--- src/rtl/pc_sequencer_if.sv ---
// Fetch-side bundle between the PC sequencer and the decode/branch-resolution logic.
// The master drives the control inputs. The slave (the sequencer) drives the PC and status outputs.
interface pc_sequencer_if #(
    parameter int PC_WIDTH = 32
);
    logic                stall;
    logic [31:0]         instruction;
    logic [1:0]          pc_sel;
    logic                branch_taken;
    logic [PC_WIDTH-1:0] jr_target;
    logic                exception;
    logic [PC_WIDTH-1:0] pc;
    logic [PC_WIDTH-1:0] pc_inc;
    logic [PC_WIDTH-1:0] epc;
    logic                misalign_err;
    logic                slot_violation;
    logic                in_delay_slot;

    modport master (
        output stall, instruction, pc_sel, branch_taken, jr_target, exception,
        input  pc, pc_inc, epc, misalign_err, slot_violation, in_delay_slot
    );

    modport slave (
        input  stall, instruction, pc_sel, branch_taken, jr_target, exception,
        output pc, pc_inc, epc, misalign_err, slot_violation, in_delay_slot
    );
endinterface

--- src/rtl/pc_sequencer.sv ---
// Program-counter sequencer. It handles sequential, branch, jump, register-jump and exception
// redirects, with stall, an optional delay slot and a misaligned-target trap.
module pc_sequencer #(
    parameter int                  PC_WIDTH     = 32,
    parameter int                  JUMP_FIELD   = 26,
    parameter int                  SHIFT        = 2,
    parameter int                  DELAY_SLOT   = 1,
    parameter logic [PC_WIDTH-1:0] RESET_VECTOR = PC_WIDTH'(32'h0000_0000),
    parameter logic [PC_WIDTH-1:0] EXC_VECTOR   = PC_WIDTH'(32'h8000_0180)
) (
    input logic           clk,
    input logic           rst_n,
    pc_sequencer_if.slave bus
);
    localparam logic [0:0] RUN  = 1'b0;
    localparam logic [0:0] SLOT = 1'b1;

    localparam logic [PC_WIDTH-1:0] INC = PC_WIDTH'(1) << SHIFT;

    logic [0:0]          state_reg;
    logic [PC_WIDTH-1:0] pc_reg;
    logic [PC_WIDTH-1:0] epc_reg;
    logic [PC_WIDTH-1:0] pending_reg;
    logic                misalign_reg;
    logic                violation_reg;

    logic [PC_WIDTH-1:0] pc_inc;
    logic [PC_WIDTH-1:0] branch_off;
    logic [PC_WIDTH-1:0] jump_target;
    logic [PC_WIDTH-1:0] target;
    logic                transfer;
    logic                misaligned;
    logic                unused_bits;

    assign pc_inc      = pc_reg + INC;
    assign branch_off  = {{(PC_WIDTH-16){bus.instruction[15]}}, bus.instruction[15:0]} << SHIFT;
    // The jump keeps the region bits of the next PC, not of the current one.
    assign jump_target = {pc_inc[PC_WIDTH-1:JUMP_FIELD+SHIFT],
                          bus.instruction[JUMP_FIELD-1:0], {SHIFT{1'b0}}};
    assign transfer    = (bus.pc_sel == 2'd1 && bus.branch_taken) ||
                         bus.pc_sel == 2'd2 || bus.pc_sel == 2'd3;
    assign misaligned  = (bus.pc_sel == 2'd3) && (|bus.jr_target[SHIFT-1:0]);
    assign unused_bits = &{1'b0, bus.instruction};

    always_comb begin
        target = pc_inc;
        case (bus.pc_sel)
            2'd1:    target = pc_inc + branch_off;
            2'd2:    target = jump_target;
            2'd3:    target = bus.jr_target;
            default: target = pc_inc;
        endcase
    end

    always_ff @(posedge clk or negedge rst_n) begin
        if (!rst_n) begin
            state_reg     <= RUN;
            pc_reg        <= RESET_VECTOR;
            epc_reg       <= '0;
            pending_reg   <= '0;
            misalign_reg  <= 1'b0;
            violation_reg <= 1'b0;
        end else begin
            misalign_reg  <= 1'b0;
            violation_reg <= 1'b0;
            if (bus.exception) begin
                pc_reg      <= EXC_VECTOR;
                epc_reg     <= pc_reg;
                state_reg   <= RUN;
                pending_reg <= '0;
            end else if (bus.stall) begin
                // The PC, the state and the pending target hold. Only the pulses clear.
            end else if (misaligned) begin
                pc_reg       <= EXC_VECTOR;
                epc_reg      <= pc_reg;
                misalign_reg <= 1'b1;
                state_reg    <= RUN;
            end else if (state_reg == SLOT) begin
                pc_reg        <= pending_reg;
                state_reg     <= RUN;
                violation_reg <= transfer;
            end else if (transfer && DELAY_SLOT != 0) begin
                pc_reg      <= pc_inc;
                pending_reg <= target;
                state_reg   <= SLOT;
            end else if (transfer) begin
                pc_reg <= target;
            end else begin
                pc_reg <= pc_inc;
            end
        end
    end

    assign bus.pc             = pc_reg;
    assign bus.pc_inc         = pc_inc;
    assign bus.epc            = epc_reg;
    assign bus.misalign_err   = misalign_reg;
    assign bus.slot_violation = violation_reg;
    assign bus.in_delay_slot  = (state_reg == SLOT);
endmodule

--- src/flat_wrapper.sv ---
// flat-port wrapper written by rule: the top's interface ports become plain ports
module pc_sequencer_flat 
#(
    parameter int                  PC_WIDTH     = 32,
    parameter int                  JUMP_FIELD   = 26,
    parameter int                  SHIFT        = 2,
    parameter int                  DELAY_SLOT   = 1,
    parameter logic [PC_WIDTH-1:0] RESET_VECTOR = PC_WIDTH'(32'h0000_0000),
    parameter logic [PC_WIDTH-1:0] EXC_VECTOR   = PC_WIDTH'(32'h8000_0180)
)
  (clk, rst_n, bus_stall, bus_instruction, bus_pc_sel, bus_branch_taken, bus_jr_target, bus_exception, bus_pc, bus_pc_inc, bus_epc, bus_misalign_err, bus_slot_violation, bus_in_delay_slot);
  pc_sequencer_if #(.PC_WIDTH(PC_WIDTH)) bus_i ();
  input logic clk;
  input logic rst_n;
  input wire logic [$bits(bus_i.stall)-1:0] bus_stall;
  input wire logic [$bits(bus_i.instruction)-1:0] bus_instruction;
  input wire logic [$bits(bus_i.pc_sel)-1:0] bus_pc_sel;
  input wire logic [$bits(bus_i.branch_taken)-1:0] bus_branch_taken;
  input wire logic [$bits(bus_i.jr_target)-1:0] bus_jr_target;
  input wire logic [$bits(bus_i.exception)-1:0] bus_exception;
  output wire logic [$bits(bus_i.pc)-1:0] bus_pc;
  output wire logic [$bits(bus_i.pc_inc)-1:0] bus_pc_inc;
  output wire logic [$bits(bus_i.epc)-1:0] bus_epc;
  output wire logic [$bits(bus_i.misalign_err)-1:0] bus_misalign_err;
  output wire logic [$bits(bus_i.slot_violation)-1:0] bus_slot_violation;
  output wire logic [$bits(bus_i.in_delay_slot)-1:0] bus_in_delay_slot;
  assign bus_i.stall = bus_stall;
  assign bus_i.instruction = bus_instruction;
  assign bus_i.pc_sel = bus_pc_sel;
  assign bus_i.branch_taken = bus_branch_taken;
  assign bus_i.jr_target = bus_jr_target;
  assign bus_i.exception = bus_exception;
  assign bus_pc = bus_i.pc;
  assign bus_pc_inc = bus_i.pc_inc;
  assign bus_epc = bus_i.epc;
  assign bus_misalign_err = bus_i.misalign_err;
  assign bus_slot_violation = bus_i.slot_violation;
  assign bus_in_delay_slot = bus_i.in_delay_slot;
  pc_sequencer #(.PC_WIDTH(PC_WIDTH), .JUMP_FIELD(JUMP_FIELD), .SHIFT(SHIFT), .DELAY_SLOT(DELAY_SLOT), .RESET_VECTOR(RESET_VECTOR), .EXC_VECTOR(EXC_VECTOR)) u_core (.clk(clk), .rst_n(rst_n), .bus(bus_i));
endmodule
--- config.mk ---
export PLATFORM = ihp-sg13g2
export DESIGN_NAME = pc_sequencer_flat
export DESIGN_NICKNAME = d
export VERILOG_FILES = /design/src/rtl/pc_sequencer_if.sv /design/src/rtl/pc_sequencer.sv /design/src/flat_wrapper.sv
export SDC_FILE = /design/constraint.sdc
export NUM_CORES = 1
export LEC_CHECK = 0
export ABC_AREA = 1
export ABC_CLOCK_PERIOD_IN_PS = 8200
export BUFFER_PORTS_ARGS = -buffer_cell sg13g2_buf_4
export CAP_MARGIN = 20
export CORE_MARGIN = 20
export CORE_UTILIZATION = 45
export DETAILED_ROUTE_END_ITERATION = 10
export PLACE_DENSITY = 0.7
export SYNTH_ARGS = -nofsm -noshare
export SYNTH_HDL_FRONTEND = slang
export SYNTH_SLANG_ARGS = --single-unit
--- constraint.sdc ---
create_clock -name clk -period 8.2 [get_ports clk]
set_clock_uncertainty 0.15 [all_clocks]
set_input_delay 0.82 -clock clk [delete_from_list [all_inputs] [get_ports clk]]
set_output_delay 0.82 -clock clk [all_outputs]
set_load 0.005 [all_outputs]
### Word-level counts from Yosys, hierarchy flattened

Index checks and enable logic that the tools add are counted.

| storage, ports and cells | value |
|---|---|
| bits in registers | 99 |
| output and inout bits | 99 |

| operators by class | value |
|---|---|
| add/sub/neg operators | 2 |
| eq/ne operators | 6 |
| mux-type cells | 25 |
| reduce and logical (&&, ||, !) cells | 9 |

Operators by type and width:

| operator | number |
|---|---|
| two-way mux 32 bit | 12 |
| one-hot mux 32 bit (3 select lines) | 1 |
| adder 32 x 3 -> 32 bit (second input constant) | 1 |
| adder 32 bit | 1 |
| two-way mux 1 bit | 12 |
| == test 2 bit (second input constant) | 2 |
| inequality test 2 bit (second input constant) | 2 |
| AND reduction 4 bit | 1 |
| nonzero test 2 bit | 2 |
| == test 2 x 1 -> 1 bit (second input constant) | 1 |
| logical AND 1 bit | 2 |
| logical OR 1 bit | 2 |
| inequality test 2 x 1 -> 1 bit (second input constant) | 1 |
| AND reduction 2 bit | 1 |
| OR reduction 2 bit | 1 |

### Logic depth before layout (Yosys ltp)

| logic depth | value |
|---|---|
| depth after elaboration | 9 |
| depth in mapped cells | 36 |

### Worst setup path after synthesis

OpenSTA, ideal clock, no wires.

| timing path | value |
|---|---|
| path kind | register to output |
| start | register u_core.pc_reg[2], in the netlist u_core.bus.pc[2] |
| end | output port bus_pc_inc[31] |
| arrival | 2.413 ns |
| path slack | 4.817 ns |
| cell stages (with the launch flop) | 28 |
| buffers on the path | 1 |
| cells stage by stage | dfrbpq_1 -> buf_8 -> nand2_2 -> nor2_2 -> nand3_1 -> nor2_2 -> nand3_1 -> nor3_2 -> nand2_2 -> nor2_2 -> nand2_2 -> nor2_2 -> nand2_2 -> nor2_2 -> nand2_2 -> nor2_2 -> nand2_2 -> nor2_2 -> nand2_2 -> nor2_2 -> nand2_2 -> nor2_2 -> nand2_2 -> nor2_2 -> nand2_2 -> nor2_1 -> nand2_1 -> xnor2_1 |

| on the way | value |
|---|---|
| cells in the longest elaborated chain, start to end | 1 |

Ends and longest elaborated chain:

| element | line | source |
|---|---|---|
| from (decl) | pc_sequencer.sv:21 | `logic [PC_WIDTH-1:0] pc_reg;` |
| from (signal assigned) | pc_sequencer.sv:79 | `pc_reg <= pending_reg;` |
| from (signal assigned) | pc_sequencer.sv:83 | `pc_reg <= pc_inc;` |
| from (signal assigned) | pc_sequencer.sv:87 | `pc_reg <= target;` |
| adder 32 x 3 -> 32 bit | pc_sequencer.sv:35 | `assign pc_inc = pc_reg + INC;` |
| to (decl) | flat_wrapper.sv:22 | `output wire logic [$bits(bus_i.pc_inc)-1:0] bus_pc_inc;` |

Every way passes these cells.

### Final worst setup path

Ends and elaborated chain as after synthesis.

==> reports/results.ini <==
[status]
run_status = complete, but fails checks
violations = max-fanout violations

[setup_path]
cp_slowest_cell = dfrbpq_1
cp_num_buf_inv = 1
worstSetupPathType = reg -> out
critical_path.max_stage_delay_ns = 0.28
worst_setup_path_start_kind = flop
critPathRequiredTime_ns = 7.23
worst-path-max-fanout = 7
end_kind = primary output
crit_family = simple AND/OR/NAND/NOR gates
arrival_ns = 3.45

[layout]
drive_gt1_frac = 0.1856
fin_util = 0.6026
nets = 1197
layout_commonest_cell = nand2_1
most-common-layout-cells = nand2_1, buf_4, inv_1, o21ai_1, dfrbpq_1
syn2layout_area_growth_pct = 28.27
design_area_um2 = 15020
fill_cells = 1439
diodes = 0

[yosys]
yosys_warnings = 1
synth_ff_type = dfrbpq_1
syn_nets = 994
netlist_area_um2 = 11710
avgSynthCellArea_um2 = 12.69
synth.area.top_cells = dfrbpq_1, nand2_1, o21ai_1
ys_seq_area_frac = 0.4143
ys_ff_latch = 99
syn_inst = 923
yosys.area.top_type = dfrbpq_1
synth_top_cell_area_share = 0.4143
ys_types = 27

[sta]
setup_viol = 0
finalHoldViolations = 0
fin_setup_tns_ns = 0
worst_hold_slack_ns = 0.1400
fin_crit_ns = 4.423
worst_pin_slew_ns = 0.3905
slew_headroom = 0.8443
maxSlewViolCount = 0
rsz0062_at_grt = no
drv_fanout = 1
fmax_ghz = 0.2261
fin_crit_sh = 0.5394

[grt]
grt_pass1_vias = 6796
track_usage = 0.09538
antenna_found_initial = 0
overflow = 0
grt_pass1_wl_mm = 44.32
grt_max_degree = 17

[power_and_ir_drop]
p_leak_nw = 705.6
p_per_area_nw_per_um2 = 86.88
power_w = 0.001305
peakVddDrop_mv = 14.35

[detailed_routing]
drt-initial-drc-count = 264
ant_nets = 0
vias_per_cell = 5.639
wl_metal2_mm = 14.27
vias = 6411
routed_wl_mm = 28.37
wl_metal4_um = 628
drt_pass1_iterations = 4
drcViolationCount = 0
dr_wl_metal3_mm = 13.48
avgRoutedWirePerCell_um = 24.95

[cts]
ctsHoldBuffers = 0
cts_buffer_depth = 2
clk_latency_ns = 0.30
htreeDepth = 4
cts_buffers = 17
cts_setup_buffers = 0
cts_root_buf = buf_8
tritoncts = done
clk_pin_slew_ns = 0.03
ctsResizeCount = 0
clock_sinks = 99

[min_path]
hold_path_class = reg -> reg

[floorplan]
core_area_um2 = 24920
die_h_um = 201.3
die_area_um2 = 40520
die_w_um = 201.3
boundaryPins = 170
rows = 41
taps = 0
start_util = 0.4698

[place]
hpwlAfterDp_mm = 23.55
gp_congestion = 0.5559
io_buffers = 163
postPlaceCellArea_um2 = 14200

[run]
drv_cap = 0

final timing paths:
path,startpoint,end,slack [ns],cells after the start
max,u_core.bus.pc[2],bus_pc_inc[31],3.78,27
min,u_core.bus.epc[24],u_core.bus.epc[24],0.14,2
max reg2reg,u_core.bus.pc[2],u_core.pending_reg[29],4.33,32
min reg2reg,u_core.bus.epc[24],u_core.bus.epc[24],0.14,2
max in group asynchronous,rst_n,u_core.bus.epc[17],6.29,5
min in group asynchronous,rst_n,u_core.bus.misalign_err,0.58,1
worst register-to-register path: cells and delay by family (launching register included):
| family | cells | stage delay (ns) |
|---|---|---|
| AND/OR/NAND/NOR | 28 | 2.72 |
| AO/OA/AOI/OAI | 2 | 0.15 |
| flip-flops | 1 | 0.28 |
| XOR/XNOR | 2 | 0.45 |
cell type report:
type	count	area [um^2]	area share
Clock buffer	17	749.3	0.04990
Clock inverter	13	70.76	0.004712
Inverter	127	693.1	0.04615
Multi-Input combinational cell	654	5824	0.3878
Sequential cell	99	4850	0.3229
Timing Repair Buffer	227	2830	0.1885
stage by stage:
| step | setup WS (ns) | cells |
|---|---|---|
| finish | 3.777 | 1137 |
| global route | 3.315 | 1137 |
| CTS | 3.710 | 1137 |
| detailed placement | 4.048 | 1107 |
| global placement | 4.182 | 1107 |
| floorplan | 4.817 | 923 |
cells by family after synthesis:
family,Yosys count,synth area share
and+or+nand+nor,433,0.3014
AOI/OAI and AO/OA,175,0.1390
xor gates and xnor gates,46,0.05703
buffers and inverters,170,0.08834
DFF,99,0.4143
synth_stat cells, types with 3 or more instances:
cell type and instances:
a21oi_1 31, buf_2 3, dfrbpq_1 99, nand3b_1 10, nor3_1 4, nor2_1 66, nand4_1 18, buf_1 38
and2_1 4, nor2b_1 8, nand2_2 16, a22oi_1 18, nand2_1 233, xnor2_1 44, nor2_2 11, nor3_2 3
o21ai_1 124, inv_1 126, nand2b_1 7, nand3_1 51
layer usage:
layer	up-vias	part of all wire	global-route usage
Metal1	3437	-	-
Metal3	85	0.48	0.1641
Metal4	0	0.022	0
Metal5	-	0	0
Metal2	2889	0.50	0.2233
report_power, final:
part / internal, W / switching, W / total, W
sequential: 0.000683 / 0.00000929 / 0.000692
clock: 0.000297 / 0.000150 / 0.000447
combinational: 0.0000723 / 0.0000932 / 0.000166
Power figures use the tool's default switching activity.
